File: config.mk
export PLATFORM = ihp-sg13g2
export DESIGN_NAME = alu_mp_seq
export DESIGN_NICKNAME = d
export VERILOG_FILES = /design/src/rtl/alu_mp_seq_pkg.sv /design/src/rtl/alu_mp_seq_carry.sv /design/src/rtl/alu_mp_seq.sv
export SDC_FILE = /design/constraint.sdc
export NUM_CORES = 1
export LEC_CHECK = 0
export ABC_AREA = 0
export BUFFER_PORTS_ARGS = -buffer_cell sg13g2_buf_2
export CAP_MARGIN = 20
export CORE_MARGIN = 35
export CORE_UTILIZATION = 61
export DETAILED_ROUTE_END_ITERATION = 8
export PLACE_DENSITY_LB_ADDON = 0.1
export SETUP_SLACK_MARGIN = 0.05
export SLEW_MARGIN = 10
export SYNTH_ARGS = -nofsm -noshare
export SYNTH_HDL_FRONTEND = slang
export SYNTH_SLANG_ARGS = --single-unit
File: constraint.sdc
create_clock -name CLK -period 4.8 [get_ports CLK]
set_input_delay 0.96 -clock CLK [delete_from_list [all_inputs] [get_ports CLK]]
set_output_delay 0.96 -clock CLK [all_outputs]
set_load 0.02 [all_outputs]
File: src/rtl/alu_mp_seq_pkg.sv
// Shared types for the multi-precision ALU sequencer: request ops, FSM states,
// the core ALU opcode encoding and the fixed operands used on the carry-fix pass.
package definitions;

  typedef enum logic [1:0] {
    MP_ADD  = 2'b00,
    MP_SUB  = 2'b01,
    MP_LSL1 = 2'b10,
    MP_CMP  = 2'b11
  } mp_op_e;

  typedef enum logic [2:0] {
    ST_IDLE,
    ST_RDA,
    ST_RDB,
    ST_EXEC,
    ST_FIX,
    ST_WR,
    ST_DONE
  } mp_state_e;

  // Core ALU opcode encoding, shared with the execute stage.
  typedef enum logic [7:0] {
    ALU_ADD = 8'h00,
    ALU_SUB = 8'h01,
    ALU_AND = 8'h02,
    ALU_OR  = 8'h03,
    ALU_XOR = 8'h04,
    ALU_LSL = 8'h05,
    ALU_LSR = 8'h06
  } op_code;

  localparam logic [7:0] FIX_INC     = 8'd1;
  localparam logic [7:0] FIX_OR_MASK = 8'h01;
  localparam logic [7:0] LSL_SHIFT   = 8'd1;

endpackage

File: src/rtl/alu_mp_seq_carry.sv
// Derives the byte carry-out (c1) and the carry-fix carry-out (c2) from the
// ALU operands and result; the core ALU's own flags are not used.
module alu_mp_seq_carry
  import definitions::*;
(
  input  mp_op_e     op,
  input  logic [7:0] rs,
  input  logic [7:0] rt,
  input  logic [7:0] result,
  output logic       c1,
  output logic       c2
);

  // On the fix pass rs holds the pre-fix byte, so a SUB borrow is rs == 0.
  always_comb begin
    c1 = 1'b0;
    c2 = 1'b0;
    case (op)
      MP_ADD: begin
        c1 = (result < rs);
        c2 = (result == 8'h00);
      end
      MP_LSL1: begin
        c1 = rs[7];
        c2 = 1'b0;
      end
      default: begin
        c1 = (rs < rt);
        c2 = (rs == 8'h00);
      end
    endcase
  end

endmodule

File: src/rtl/alu_mp_seq.sv
// Multi-precision ADD/SUB/LSL1 sequencer driving the 8-bit ALU one byte at a time.
// Define ALU_MP_SEQ_CMP_EN to enable op 11 as CMP (SUB without write-back).
module alu_mp_seq
  import definitions::*;
#(
  parameter int AW = 8,
  parameter int LW = 4
) (
  input  logic          CLK,
  input  logic          reset,
  input  logic          start_i,
  input  logic [1:0]    op_i,
  input  logic [AW-1:0] a_addr_i,
  input  logic [AW-1:0] b_addr_i,
  input  logic [AW-1:0] d_addr_i,
  input  logic [LW-1:0] len_i,
  output logic          busy_o,
  output logic          done_o,
  output logic          carry_o,
  output logic          zero_o,
  output logic [AW-1:0] mem_addr_o,
  output logic          mem_we_o,
  output logic [7:0]    mem_wdata_o,
  input  logic [7:0]    mem_rdata_i,
  output logic [7:0]    alu_rs_o,
  output logic [7:0]    alu_rt_o,
  output logic [8:0]    alu_op_o,
  input  logic [7:0]    alu_result_i
);

  mp_state_e     state, state_nx;
  mp_op_e        op_q;
  logic [AW-1:0] a_base, b_base, d_base;
  logic [LW-1:0] len_q, i_q;
  logic [7:0]    a_q, r_q;
  logic          c_q, c1_q, acc_q, carry_q, zero_q;
  logic          op_ok, wr_inhibit, c1, c2, last_byte;
  logic [AW-1:0] idx;
  op_code        alu_opc;

`ifdef ALU_MP_SEQ_CMP_EN
  assign op_ok      = 1'b1;
  assign wr_inhibit = (op_q == MP_CMP);
`else
  assign op_ok      = (op_i != MP_CMP);
  assign wr_inhibit = 1'b0;
`endif

  assign idx       = AW'(i_q);
  assign last_byte = (i_q == len_q);
  assign busy_o    = (state != ST_IDLE);
  assign done_o    = (state == ST_DONE);
  assign carry_o   = carry_q;
  assign zero_o    = zero_q;

  alu_mp_seq_carry u_carry (
    .op     (op_q),
    .rs     (alu_rs_o),
    .rt     (alu_rt_o),
    .result (alu_result_i),
    .c1     (c1),
    .c2     (c2)
  );

  // NOTE: every output and the next state get a default first, so no path
  // through the case statement can leave a latch behind.
  always_comb begin
    state_nx    = state;
    mem_addr_o  = '0;
    mem_we_o    = 1'b0;
    mem_wdata_o = 8'h00;
    alu_rs_o    = 8'h00;
    alu_rt_o    = 8'h00;
    alu_opc     = ALU_ADD;
    alu_op_o    = '0;
    case (state)
      ST_IDLE: if (start_i && op_ok) state_nx = ST_RDA;
      ST_RDA: begin
        mem_addr_o = a_base + idx;
        state_nx   = (op_q == MP_LSL1) ? ST_EXEC : ST_RDB;
      end
      ST_RDB: begin
        mem_addr_o = b_base + idx;
        state_nx   = ST_EXEC;
      end
      ST_EXEC: begin
        if (op_q == MP_LSL1) begin
          alu_rs_o = mem_rdata_i;
          alu_rt_o = LSL_SHIFT;
          alu_opc  = ALU_LSL;
        end else begin
          alu_rs_o = a_q;
          alu_rt_o = mem_rdata_i;
          if (op_q == MP_ADD) alu_opc = ALU_ADD;
          else                alu_opc = ALU_SUB;
        end
        alu_op_o = {alu_opc, 1'b0};
        state_nx = c_q ? ST_FIX : ST_WR;
      end
      ST_FIX: begin
        alu_rs_o = r_q;
        case (op_q)
          MP_ADD: begin
            alu_rt_o = FIX_INC;
            alu_opc  = ALU_ADD;
          end
          MP_LSL1: begin
            alu_rt_o = FIX_OR_MASK;
            alu_opc  = ALU_OR;
          end
          default: begin
            alu_rt_o = FIX_INC;
            alu_opc  = ALU_SUB;
          end
        endcase
        alu_op_o = {alu_opc, 1'b0};
        state_nx = ST_WR;
      end
      ST_WR: begin
        mem_we_o    = ~wr_inhibit;
        mem_addr_o  = d_base + idx;
        mem_wdata_o = r_q;
        state_nx    = last_byte ? ST_DONE : ST_RDA;
      end
      ST_DONE: state_nx = ST_IDLE;
      default: state_nx = ST_IDLE;
    endcase
  end

  // NOTE: state is updated with non-blocking assignments so every register
  // samples the values from before the edge, independent of statement order.
  always_ff @(posedge CLK) begin
    if (reset) begin
      state   <= ST_IDLE;
      op_q    <= MP_ADD;
      a_base  <= '0;
      b_base  <= '0;
      d_base  <= '0;
      len_q   <= '0;
      i_q     <= '0;
      a_q     <= 8'h00;
      r_q     <= 8'h00;
      c_q     <= 1'b0;
      c1_q    <= 1'b0;
      acc_q   <= 1'b0;
      carry_q <= 1'b0;
      zero_q  <= 1'b0;
    end else begin
      state <= state_nx;
      case (state)
        ST_IDLE: if (start_i && op_ok) begin
          op_q   <= mp_op_e'(op_i);
          a_base <= a_addr_i;
          b_base <= b_addr_i;
          d_base <= d_addr_i;
          len_q  <= len_i;
          i_q    <= '0;
          c_q    <= 1'b0;
          acc_q  <= 1'b1;
        end
        ST_RDB: a_q <= mem_rdata_i;
        ST_EXEC: begin
          r_q  <= alu_result_i;
          c1_q <= c1;
          if (!c_q) c_q <= c1;
        end
        ST_FIX: begin
          r_q <= alu_result_i;
          c_q <= c1_q | c2;
        end
        ST_WR: begin
          acc_q <= acc_q & (r_q == 8'h00);
          // Flags are latched on the way into DONE and held until the next run.
          if (last_byte) begin
            carry_q <= c_q;
            zero_q  <= acc_q & (r_q == 8'h00);
          end else begin
            i_q <= i_q + LW'(1);
          end
        end
        default: ;
      endcase
    end
  end

endmodule

-- Yosys cells after proc, flatten, opt, wreduce, memory -nomap -nowiden
Cells that the tools add are included.
- memories: 0
- bits in writable memories: 0
- bits in registers: 58
- output and inout bits: 46
- ROM bits: 0
- latch bits: 0
- bits of input ports: 49
- magnitude comparators: 2
- multipliers: 0
- reductions and logical operators: 15
- add/subtract/negate cells: 4
- equality and inequality tests: 11
- divide/modulo/power cells: 0
- shifts and indexed selects: 0
- bitwise operators: 2
- mux-type cells: 26
- operator list (operator ; count):
    one-hot mux 8 bit (2 select lines) ; 2
    adder 8 x 4 -> 8 bit ; 3
    logical NOT 8 bit ; 3
    2-to-1 mux 8 bit ; 3
    one-hot mux 8 bit (3 select lines) ; 1
    one-hot mux 3 bit (6 select lines) ; 1
    less-than comparator 8 bit ; 2
    one-hot mux 4 bit (2 select lines) ; 2
    == test 3 bit, second input constant ; 3
    2-to-1 mux 3 bit ; 3
    2-to-1 mux 4 bit ; 2
    AND reduction 2 bit ; 4
    2-to-1 mux 1 bit ; 7
    == test 3 x 2 -> 1 bit, second input constant ; 2
    != test 2 bit, second input constant ; 3
    one-hot mux 1 bit (2 select lines) ; 3
    nonzero test 3 bit ; 2
    adder 4 x 1 -> 4 bit, second input constant ; 1
    == test 4 bit ; 1
    one-hot mux 2 bit (2 select lines) ; 1
    == test 3 x 1 -> 1 bit, second input constant ; 1
    logical NOT 3 bit ; 1
    one-hot mux 1 bit (3 select lines) ; 1
    AND reduction 3 bit ; 1
    other kinds (7) ; 7

-- Logic depth before layout (Yosys ltp)
Gate-level depths: netlist of the first run.
- word-level depth: 7
- gate-level depth with buffers: 11

-- By module
A second synthesis of the first run with hierarchy kept.
- cells, all modules: 516
- area total of the unflattened synthesis: 6995.6 sq um
- modules (own cells, without submodules) (module ; area an instance (sq um) ; times used ; seq. area each (sq um) ; cells an instance):
    alu_mp_seq ; 6473.2 ; 1 ; 2841.4 ; 459
    alu_mp_seq_carry ; 522.4 ; 1 ; 0.0 ; 57

-- Least setup slack after synthesis of the first run
Ideal clock, no wire load.
- path type: reg-to-output
- start point: reg state[1]
- end point: out mem_addr_o[4]
- data arrival time: 1511 ps
- stages on the path, launching flop included: 11
- slack: 2329 ps
- path through: dfrbpq_1 > buf_16 > nand2b_1 > buf_4 > a22oi_1 > and4_2 > nor4_2 > nor4_2 > o21ai_1 > and3_2 > nor3_1
- longest elaborated chain between the ends: 2
- ends and longest elaborated chain (item ; line ; text):
    from (decl) ; alu_mp_seq.sv:31 ; mp_state_e state, state_nx;
    from (signal assigned) ; alu_mp_seq.sv:149 ; state <= state_nx;
    == test 3 bit, or another cell as far along ; alu_mp_seq.sv:76 ; case (state)
    one-hot mux 8 bit (3 select lines) (*) ; alu_mp_seq.sv:76 ;
    to (decl) ; alu_mp_seq.sv:21 ; output logic [AW-1:0] mem_addr_o,
Every way passes the cells marked *; elsewhere a longest branch is shown, timed or not.

-- Final worst setup path of the first run
- start point: reg state[1]
- end point: out mem_addr_o[7]
Same word-level chain as after synthesis.

==> reports/results.ini, run 1 <==
[outcome]
status = finished with violations
violations = max-fanout violations

[sta]
fin_crit_ns = 3.43
setup_violations = 0
finalCritPeriodShare_pct = 71.5
fin_skew_ns = 0.00753
setup_tns_ns = 0
maxSlewHeadroom_pct = 81.0
worstMarginPinSlew_ns = 0.476
grt_setup_unrepaired = false
fmax_ghz = 0.291
slew_violations = 0
hold_viol_final = 0
setup_slack_ns = 1.37
drv_fanout = 1

[synthesis]
syn_area_mm2 = 0.00737
synth-seq-cells = 58
ys.flop_type = dfrbpq_1
synth_simple_gate_area_share_pct = 29.7
synth_cells = 546
avgSynthCellArea_um2 = 13.5
synthXorXnorAreaFrac_pct = 2.56
yosysTopAreaCell = dfrbpq_1
synth_top_area_share_pct = 38.6
synth_comb_area_leader = simple AND/OR/NAND/NOR gates
synth_compound_area_share_pct = 17.5
yosysMostFrequentCell = nand2_1
synthMuxAreaShare_pct = 2.46
synth.area.top_cells = dfrbpq_1 (39%), nand2_1 (11%), a21oi_1 (8.4%)
synth_warnings = 1
synthTopCellsByCount = nand2_1 (115), a21oi_1 (68), dfrbpq_1 (58), nor2_1 (44), inv_1 (34)
synth_seq_area_share_pct = 38.6
yosysUniqueCellTypes = 39

[cts]
clk_path_buf_depth = 2
postCtsSetupBuffers = 0
htreeDepth = 4
cts_hold_repair.buffers = 0
path_clk_slew_ns = 0.03
clock_latency_ns = 0.33
cts-root-buf = buf_4
cts-resized-gates = 0
cts_tree = done
cts.sinks = 58
numCtsBuffers = 17

[min_path]
hold_depth = 2
hp-start = a_base[3]$_SDFFE_PP0P_
worstHoldEndpoint = a_base[3]$_SDFFE_PP0P_
holdCritPathClass = reg -> reg

[global_routing]
grt_max_degree = 17
grt_usage_pct = 7.74
first_global_vias = 4158
grt_pass1_wl_mm = 28.0
antenna_found_initial = 0
grt_overflow_total = 0

[power_and_ir_drop]
leakage_nw = 216
pwr_density_cell_mw_per_mm2 = 151
peakVddDrop_mv = 2.12

[setup_path]
arrival_ns = 2.47
slowest_stage = nor4_2
slowest_delay_ns = 0.35
critPathKind = reg -> out
worst-endpoint-required_ns = 3.84
path_cells = buf_1, nand3b_1, and3_1, a221oi_1, nor3_1, nor4_2, a21oi_1, nor2_1, mux2_1, buf_2
r2r_setup_slack_ns = 2.50
critical_path.max_fanout = 8
r2r-start = op_q[0]$_SDFFE_PP0P_
rr_worst_depth = 9
startpoint_type = register
end_kind = output pin
reg2reg_to = c_q$_SDFFE_PP0P_

[place]
place_ws_ns = 1.75
gp_congestion = 0.535
place_hpwl_mm = 15.3
dp_cells = 688
port_buffers = 88

[layout]
drive_above_1_share_pct = 16.5
fin_nets = 756
diodes = 0
syn_to_final_growth_pct = 19.7
stdcell_count = 711

[routing]
vias_per_cell = 5.89
drtIter0Drc = 233
wire_per_inst_um = 26.1
num_vias = 4188
wl_mm = 18.6
first_pass_iters = 4
post-route-drc-count = 0
final_antenna_net_count = 0

[floorplan]
start_util_pct = 63.6
num_rows = 28
die_height_um = 180
ios = 95
die_area_mm2 = 0.0324
core_mm2 = 0.0116
die_w_um = 180
tap_cells = 0

[flow_run]
maxCapViolCount = 0

-- sequential cells by signal (all words and copies together), names as in the netlist, 2 cells and up --
name / cells
r_q: 8
state: 3
i_q: 4
b_base: 8
d_base: 8
a_q: 8
a_base: 8
len_q: 4
op_q: 2
-- worst max-delay path by stage --
stage	end	start	cells after the start	slack, ns
after detailed placement	mem_addr_o[7]	state[1]$_SDFFE_PP0P_	10	1.75
final	mem_addr_o[7]	state[1]$_SDFFE_PP0P_	10	1.37
after global routing	mem_addr_o[7]	state[1]$_SDFFE_PP0P_	10	1.20
after floorplan	mem_addr_o[4]	state[1]$_SDFFE_PP0P_	10	2.33
after global placement	mem_addr_o[7]	state[1]$_SDFFE_PP0P_	10	1.91
after CTS	mem_addr_o[7]	state[1]$_SDFFE_PP0P_	10	1.41
-- layout by cell type, fill, tap and decap left out --
cell type	synthesis	layout
nor2_2	3	3
nor3_2	1	1
dfrbpq_1	58	58
or4_1	3	3
a22oi_1	19	19
inv_1	34	40
tielo	1	6
nand4_1	4	4
nand2b_2	1	1
o21ai_1	21	21
buf_4	5	1
nor4_2	2	2
a21o_1	7	7
buf_2	4	88
a221oi_1	13	13
nand2_1	115	115
mux2_1	10	10
nor2_1	44	44
and4_2	1	1
and2_1	15	15
nand3b_1	6	6
nand3_1	9	9
nand2b_1	11	11
a21oi_1	68	68
nor2b_1	7	7
nor3_1	17	17
xnor2_1	13	13
and3_2	1	1
nor4_1	7	7
inv_2	1	1
buf_1	27	34
nand2_2	1	1
nor2b_2	1	1
tiehi	1	58
buf_8	5	16
and3_1	3	3
or2_1	4	4
or3_1	2	2
-- per-layer routing --
layer,global-route usage (%),wire length (um),part of all wire [%],vias up
Metal1,-,-,-,2151
Metal5,0,16,0.086,-
Metal4,0.0832,892,4.8,4
Metal3,13.0,8560,46,168
Metal2,18.4,9090,49,1865
-- final cells by class --
type	instances	area (um2)
multi-input combinational	409	3850
sequential	58	2840
fill	555	2770
timing repair buffer	122	1050
tie	64	464
clock buffer	17	392
inverter	35	192
clock inverter	6	32.7
-- cells by family after synthesis --
logic type,count (synthesis)
flip-flops,58
AO/OA/AOI/OAI,128
AND/OR/NAND/NOR,258
other,2
XOR/XNOR,13
buffers and inverters,77
multiplexers,10
-- power by group --
part	internal [W]	switching (W)	total, W
sequential	0.000701	0.0000187	0.000720
clock	0.000254	0.000146	0.000400
combinational	0.0000744	0.000135	0.000210
total	0.00103	0.000300	0.00133
-- metrics by stage --
step                hold WS (ns)  utilization [%]  instance area (um2)  total power [W]
detailed placement         0.292             72.5                 8390         0.000931
CTS                        0.301             76.1                 8820          0.00133
global route               0.314             76.1                 8820          0.00138
floorplan                  0.277                -                 7820         0.000878
global placement           0.286             72.5                 8390         0.000925
finish                     0.299             76.1                 8820          0.00133
-- critical path: cells and delay by family, from the launching register on --
family	cells	cell delay, ns
buf+inv	2	0.28
flops	1	0.25
compound gates	2	0.45
simple gates	5	1.00
mux	1	0.18
No activity file was read; power rests on OpenSTA's default activity.
==> inputs of run 2 (changes only) <==
--- a/config.mk
+++ b/config.mk
@@ -9,7 +9,7 @@
 export BUFFER_PORTS_ARGS = -buffer_cell sg13g2_buf_2
 export CAP_MARGIN = 20
 export CORE_MARGIN = 35
-export CORE_UTILIZATION = 61
+export CORE_UTILIZATION = 51
 export DETAILED_ROUTE_END_ITERATION = 8
 export PLACE_DENSITY_LB_ADDON = 0.1
 export SETUP_SLACK_MARGIN = 0.05
==> constraint.sdc (replaced) <==
create_clock -name CLK -period 2.8 [get_ports CLK]
set_input_delay 0.56 -clock CLK [delete_from_list [all_inputs] [get_ports CLK]]
set_output_delay 0.56 -clock CLK [all_outputs]
set_load 0.02 [all_outputs]
==> run 2 against run 1 <==
Compared with the run above: sequential cell count unchanged; the run still ends with max-fanout violations unresolved; core utilization fell by 13 points; register-to-register slack got worse by 1.8 ns; critical endpoint unchanged; final cell count increased by 0.84%.
==> reports/results.ini, run 2 (synthesis results as in run 1) <==
[routing]
post-route-drc-count = 0
num_vias = 4239
first_pass_iters = 4
vias_per_cell = 5.91
wire_per_inst_um = 25.8
final_antenna_net_count = 0
drtIter0Drc = 151
wl_mm = 18.5

[cts]
path_clk_slew_ns = 0.03
htreeDepth = 4
clock_latency_ns = 0.33
cts.sinks = 58
cts-root-buf = buf_4
cts_tree = done
numCtsBuffers = 17
cts_hold_repair.buffers = 0
clk_path_buf_depth = 2

[min_path]
holdCritPathClass = reg -> reg

[layout]
diodes = 0
syn_to_final_growth_pct = 20.5
fin_nets = 762
final_core_util_pct = 63.1
final_cell_mix = nand2_1 (115), buf_2 (93), a21oi_1 (68), tiehi (58), dfrbpq_1 (57)
final_area_mm2 = 0.00888
mostFrequentLayoutCell = nand2_1
nFillCells = 777
multiInputGateArea_mm2 = 0.00386
drive_above_1_share_pct = 17.4
final-seq-area_mm2 = 0.00284

[floorplan]
die_area_mm2 = 0.0362
start_util_pct = 52.4
core_mm2 = 0.0141
die_height_um = 190
num_rows = 31
tap_cells = 0
die_w_um = 190
ios = 95

[global_routing]
first_global_vias = 4241
grt_usage_pct = 6.76
grt_pass1_wl_mm = 27.9
grt_overflow_total = 0
grt_max_degree = 17
antenna_found_initial = 0

[sta]
slew_violations = 0
fin_crit_ns = 2.59
setup_tns_ns = 0
setup_violations = 0
maxSlewHeadroom_pct = 82.5
fmax_ghz = 0.385
hold_viol_final = 0
finalCritPeriodShare_pct = 92.6
setup_slack_ns = 0.206
worstMarginPinSlew_ns = 0.438
drv_fanout = 1
fin_skew_ns = 0.00743
grt_setup_unrepaired = true

[power_and_ir_drop]
internal_power_w = 0.00177
switching_share_pct = 22.5
power_w = 0.00228
pwr_density_cell_mw_per_mm2 = 257
leakage_nw = 361
pwr-share-comb_pct = 15.7
p_seq_share_pct = 54.1
p_clk_share_pct = 30.3
power_switching_w = 0.000513
peakVddDrop_mv = 8.47

[setup_path]
critPathKind = reg -> out
path_cells = buf_2, nand3b_1, and3_1, a221oi_1, nor4_2, nor4_2, buf_2, a21oi_1, nor2_1, mux2_1, buf_2
worst-endpoint-required_ns = 2.24
arrival_ns = 2.03
slowest_stage = dfrbpq_1
crit_family = simple AND/OR/NAND/NOR gates
startpoint_type = register
slowest_delay_ns = 0.22
cpMostUsedCell = buf_2
critical_path.max_fanout = 8
end_kind = output pin
cp_num_buf_inv = 3

[place]
place_hpwl_mm = 15.3
placed_cell_area_mm2 = 0.00841
port_buffers = 88
gp_congestion = 0.531
place_ws_ns = 0.345

[outcome]
status = finished with violations
violations = max-fanout violations

[flow_run]
maxCapViolCount = 0

-- run 2: changes by cell type in the layout (fill, tap and decap cells not counted) --
cell	previous run	this run
buf_2	88	93
nor2b_1	7	5
nor2b_2	1	3
buf_1	34	35
dfrbpq_2	0	1
dfrbpq_1	58	57
-- run 2: final cells by class --
cell class | count | area share (%)
Tie cell | 64 | 5.23
Clock buffer | 17 | 4.41
Timing Repair Buffer | 128 | 12.4
Multi-Input combinational cell | 409 | 43.4
Clock inverter | 6 | 0.368
Sequential cell | 58 | 32.0
Inverter | 35 | 2.17
-- run 2: repair_timing --
action,CTS,global route
setup endpoints to repair,3,4
setup buffers,2,2
pin swaps,1,1
gates resized for setup,0,4
-- run 2: metal layers --
layer,GRT usage (%),up-vias,routed length [um]
Metal2,16.4,1921,8930
Metal3,11.1,153,8550
Metal1,-,2165,-
Metal5,0,-,0
Metal4,0.0957,0,1010
-- run 2: power groups by stage --
| stage | Combinational, W | Clock, W | Sequential [W] |
|---|---|---|---|
| final | 0.000357 | 0.000692 | 0.00124 |
| after detailed placement | 0.000351 | 0 | 0.00125 |
| after global routing | 0.000398 | 0.000741 | 0.00124 |
| after floorplan | 0.000274 | 0 | 0.00123 |
| after CTS | 0.000352 | 0.000705 | 0.00124 |
| after global placement | 0.000343 | 0 | 0.00124 |
-- run 2: worst paths after layout --
path | start | end | slack [ns] | depth (start not counted)
hold reg to reg | d_base[4]$_SDFFE_PP0P_ | d_base[4]$_SDFFE_PP0P_ | 0.30 | 2
setup reg to reg | op_q[0]$_SDFFE_PP0P_ | c_q$_SDFFE_PP0P_ | 0.67 | 9
hold / removal | d_base[4]$_SDFFE_PP0P_ | d_base[4]$_SDFFE_PP0P_ | 0.30 | 2
setup / recovery | state[0]$_SDFFE_PP0P_ | mem_addr_o[7] | 0.21 | 11
-- run 2: worst reg2reg max path, stage by stage, from the launching register on --
cell and delay [ns]:
dfrbpq_1 0.25, nor2b_1 0.30, buf_2 0.23, mux2_1 0.19, a22oi_1 0.23, nand4_1 0.21, or4_1 0.24, nand3b_1 0.07
a221oi_1 0.10, a221oi_1 0.16
-- run 2: metrics by stage --
step / std cells / hold slack (ns)
2_1_floorplan: 608 / 0.277
3_3_place_gp: 690 / 0.290
3_5_place_dp: 690 / 0.292
4_1_cts: 715 / 0.301
5_1_grt: 717 / 0.327
6_report: 717 / 0.300
==> inputs of run 3 (changes only) <==
--- a/config.mk
+++ b/config.mk
@@ -11,6 +11,7 @@
 export CORE_MARGIN = 35
 export CORE_UTILIZATION = 51
 export DETAILED_ROUTE_END_ITERATION = 8
+export MAX_ROUTING_LAYER = Metal4
 export PLACE_DENSITY_LB_ADDON = 0.1
 export SETUP_SLACK_MARGIN = 0.05
 export SLEW_MARGIN = 10
==> run 3 against run 2 <==
Compared with the run above: the flow still finishes with violations (max-fanout violations); combinational power hardly changed; hold slack better by 0.0030 ns; setup slack better by 0.0084 ns.
==> reports/results.ini, run 3 (synthesis results as in run 1) <==
[floorplan]
ios = 95
num_rows = 31
die_w_um = 190
core_mm2 = 0.0141
die_area_mm2 = 0.0362
tap_cells = 0
die_height_um = 190
start_util_pct = 52.4

[global_routing]
grt_pass1_wl_mm = 28.0
grt_overflow_total = 0
grt_max_degree = 17
antenna_found_initial = 0
grt_usage_pct = 9.38
first_global_vias = 4257

[flow_run]
maxCapViolCount = 0

[routing]
drtIter0Drc = 164
first_pass_iters = 5
wire_per_inst_um = 25.9
post-route-drc-count = 0
final_antenna_net_count = 0
num_vias = 4285
vias_per_cell = 5.96
wl_mm = 18.6

[setup_path]
r2r-start = op_q[1]$_SDFFE_PP0P_
worst-endpoint-required_ns = 2.24
cp-startpoint = state[2]$_SDFFE_PP0P_
critical_path.max_fanout = 8
arrival_ns = 2.03
end_kind = output pin
critPathKind = reg -> out
startpoint_type = register

[place]
gp_congestion = 0.664
port_buffers = 88
place_hpwl_mm = 15.3
place_ws_ns = 0.345

[sta]
grt_setup_unrepaired = false
worstMarginPinSlew_ns = 0.452
slew_violations = 0
fin_hold_ws_ns = 0.303
fin_skew_ns = 0.00791
setup_tns_ns = 0
setup_violations = 0
finalCritPeriodShare_pct = 92.3
setup_slack_ns = 0.214
drv_fanout = 1
fmax_ghz = 0.387
fin_crit_ns = 2.59
maxSlewHeadroom_pct = 82.0
hold_viol_final = 0

[outcome]
status = finished with violations
violations = max-fanout violations

[cts]
cts-root-buf = buf_4
htreeDepth = 4
numCtsBuffers = 17
cts.sinks = 58
clock_latency_ns = 0.34
path_clk_slew_ns = 0.03
cts_tree = done
clk_path_buf_depth = 2

[power_and_ir_drop]
power_w = 0.00229
peakVddDrop_mv = 8.55
leakage_nw = 360
pwr_density_cell_mw_per_mm2 = 257

[layout]
drive_above_1_share_pct = 17.5
mostFrequentLayoutCell = nand2_1
diodes = 0
final_cell_mix = nand2_1 (115), buf_2 (94), a21oi_1 (68), tiehi (58), dfrbpq_1 (57)
syn_to_final_growth_pct = 20.8
fin_nets = 764

[min_path]
hp-start = a_base[3]$_SDFFE_PP0P_
holdCritPathClass = reg -> reg

run 3: critical path, stage by stage, from the launching register on:
cell and delay [ns]:
dfrbpq_2 0.22, buf_2 0.12, buf_1 0.13, inv_1 0.09, a21oi_1 0.13, nor3_2 0.08, nor4_1 0.18, nor4_2 0.06
buf_2 0.11, o21ai_1 0.12, and3_2 0.17, mux2_1 0.16, buf_2 0.10
run 3: layout make-up:
cell class	count	area [um2]
tie	64	464
clock inverter	6	32.7
clock buffer	17	392
sequential	58	2840
inverter	35	192
multi-input combinational	409	3860
timing repair buffer	130	1110
fill	777	5170
run 3: per-stage QoR:
step / cells / cell area (um2) / utilization [%]
CTS: 715 / 8850 / 63.0
detailed placement: 690 / 8410 / 59.8
floorplan: 608 / 7820 / -
global placement: 690 / 8410 / 59.8
global route: 719 / 8900 / 63.3
finish: 719 / 8900 / 63.3
run 3: power breakdown:
part	switching, W	internal (W)	total (W)
sequential	0.0000326	0.00120	0.00124
combinational	0.000226	0.000133	0.000359
clock	0.000255	0.000436	0.000691
total	0.000513	0.00177	0.00229
run 3: final timing paths:
path	endpoint	slack, ns	cells past startpoint
hold reg to reg	a_base[3]$_SDFFE_PP0P_	0.30	2
hold / removal	a_base[3]$_SDFFE_PP0P_	0.30	2
setup / recovery	mem_addr_o[5]	0.21	12
setup reg to reg	c_q$_SDFFE_PP0P_	0.64	9
run 3: timing repair:
action | CTS | global route
setup endpoints to repair | 3 | 4
hold endpoints to repair | 0 | 0
pin swaps | 1 | 1
hold buffers | 0 | 0
setup buffers | 2 | 4
gates resized for setup | 0 | 4
run 3: layer usage:
metal	global-route usage, %	routed length, um
Metal2	16.5	9090
Metal3	11.1	8540
Metal4	0.0957	979
Metal5	-	0
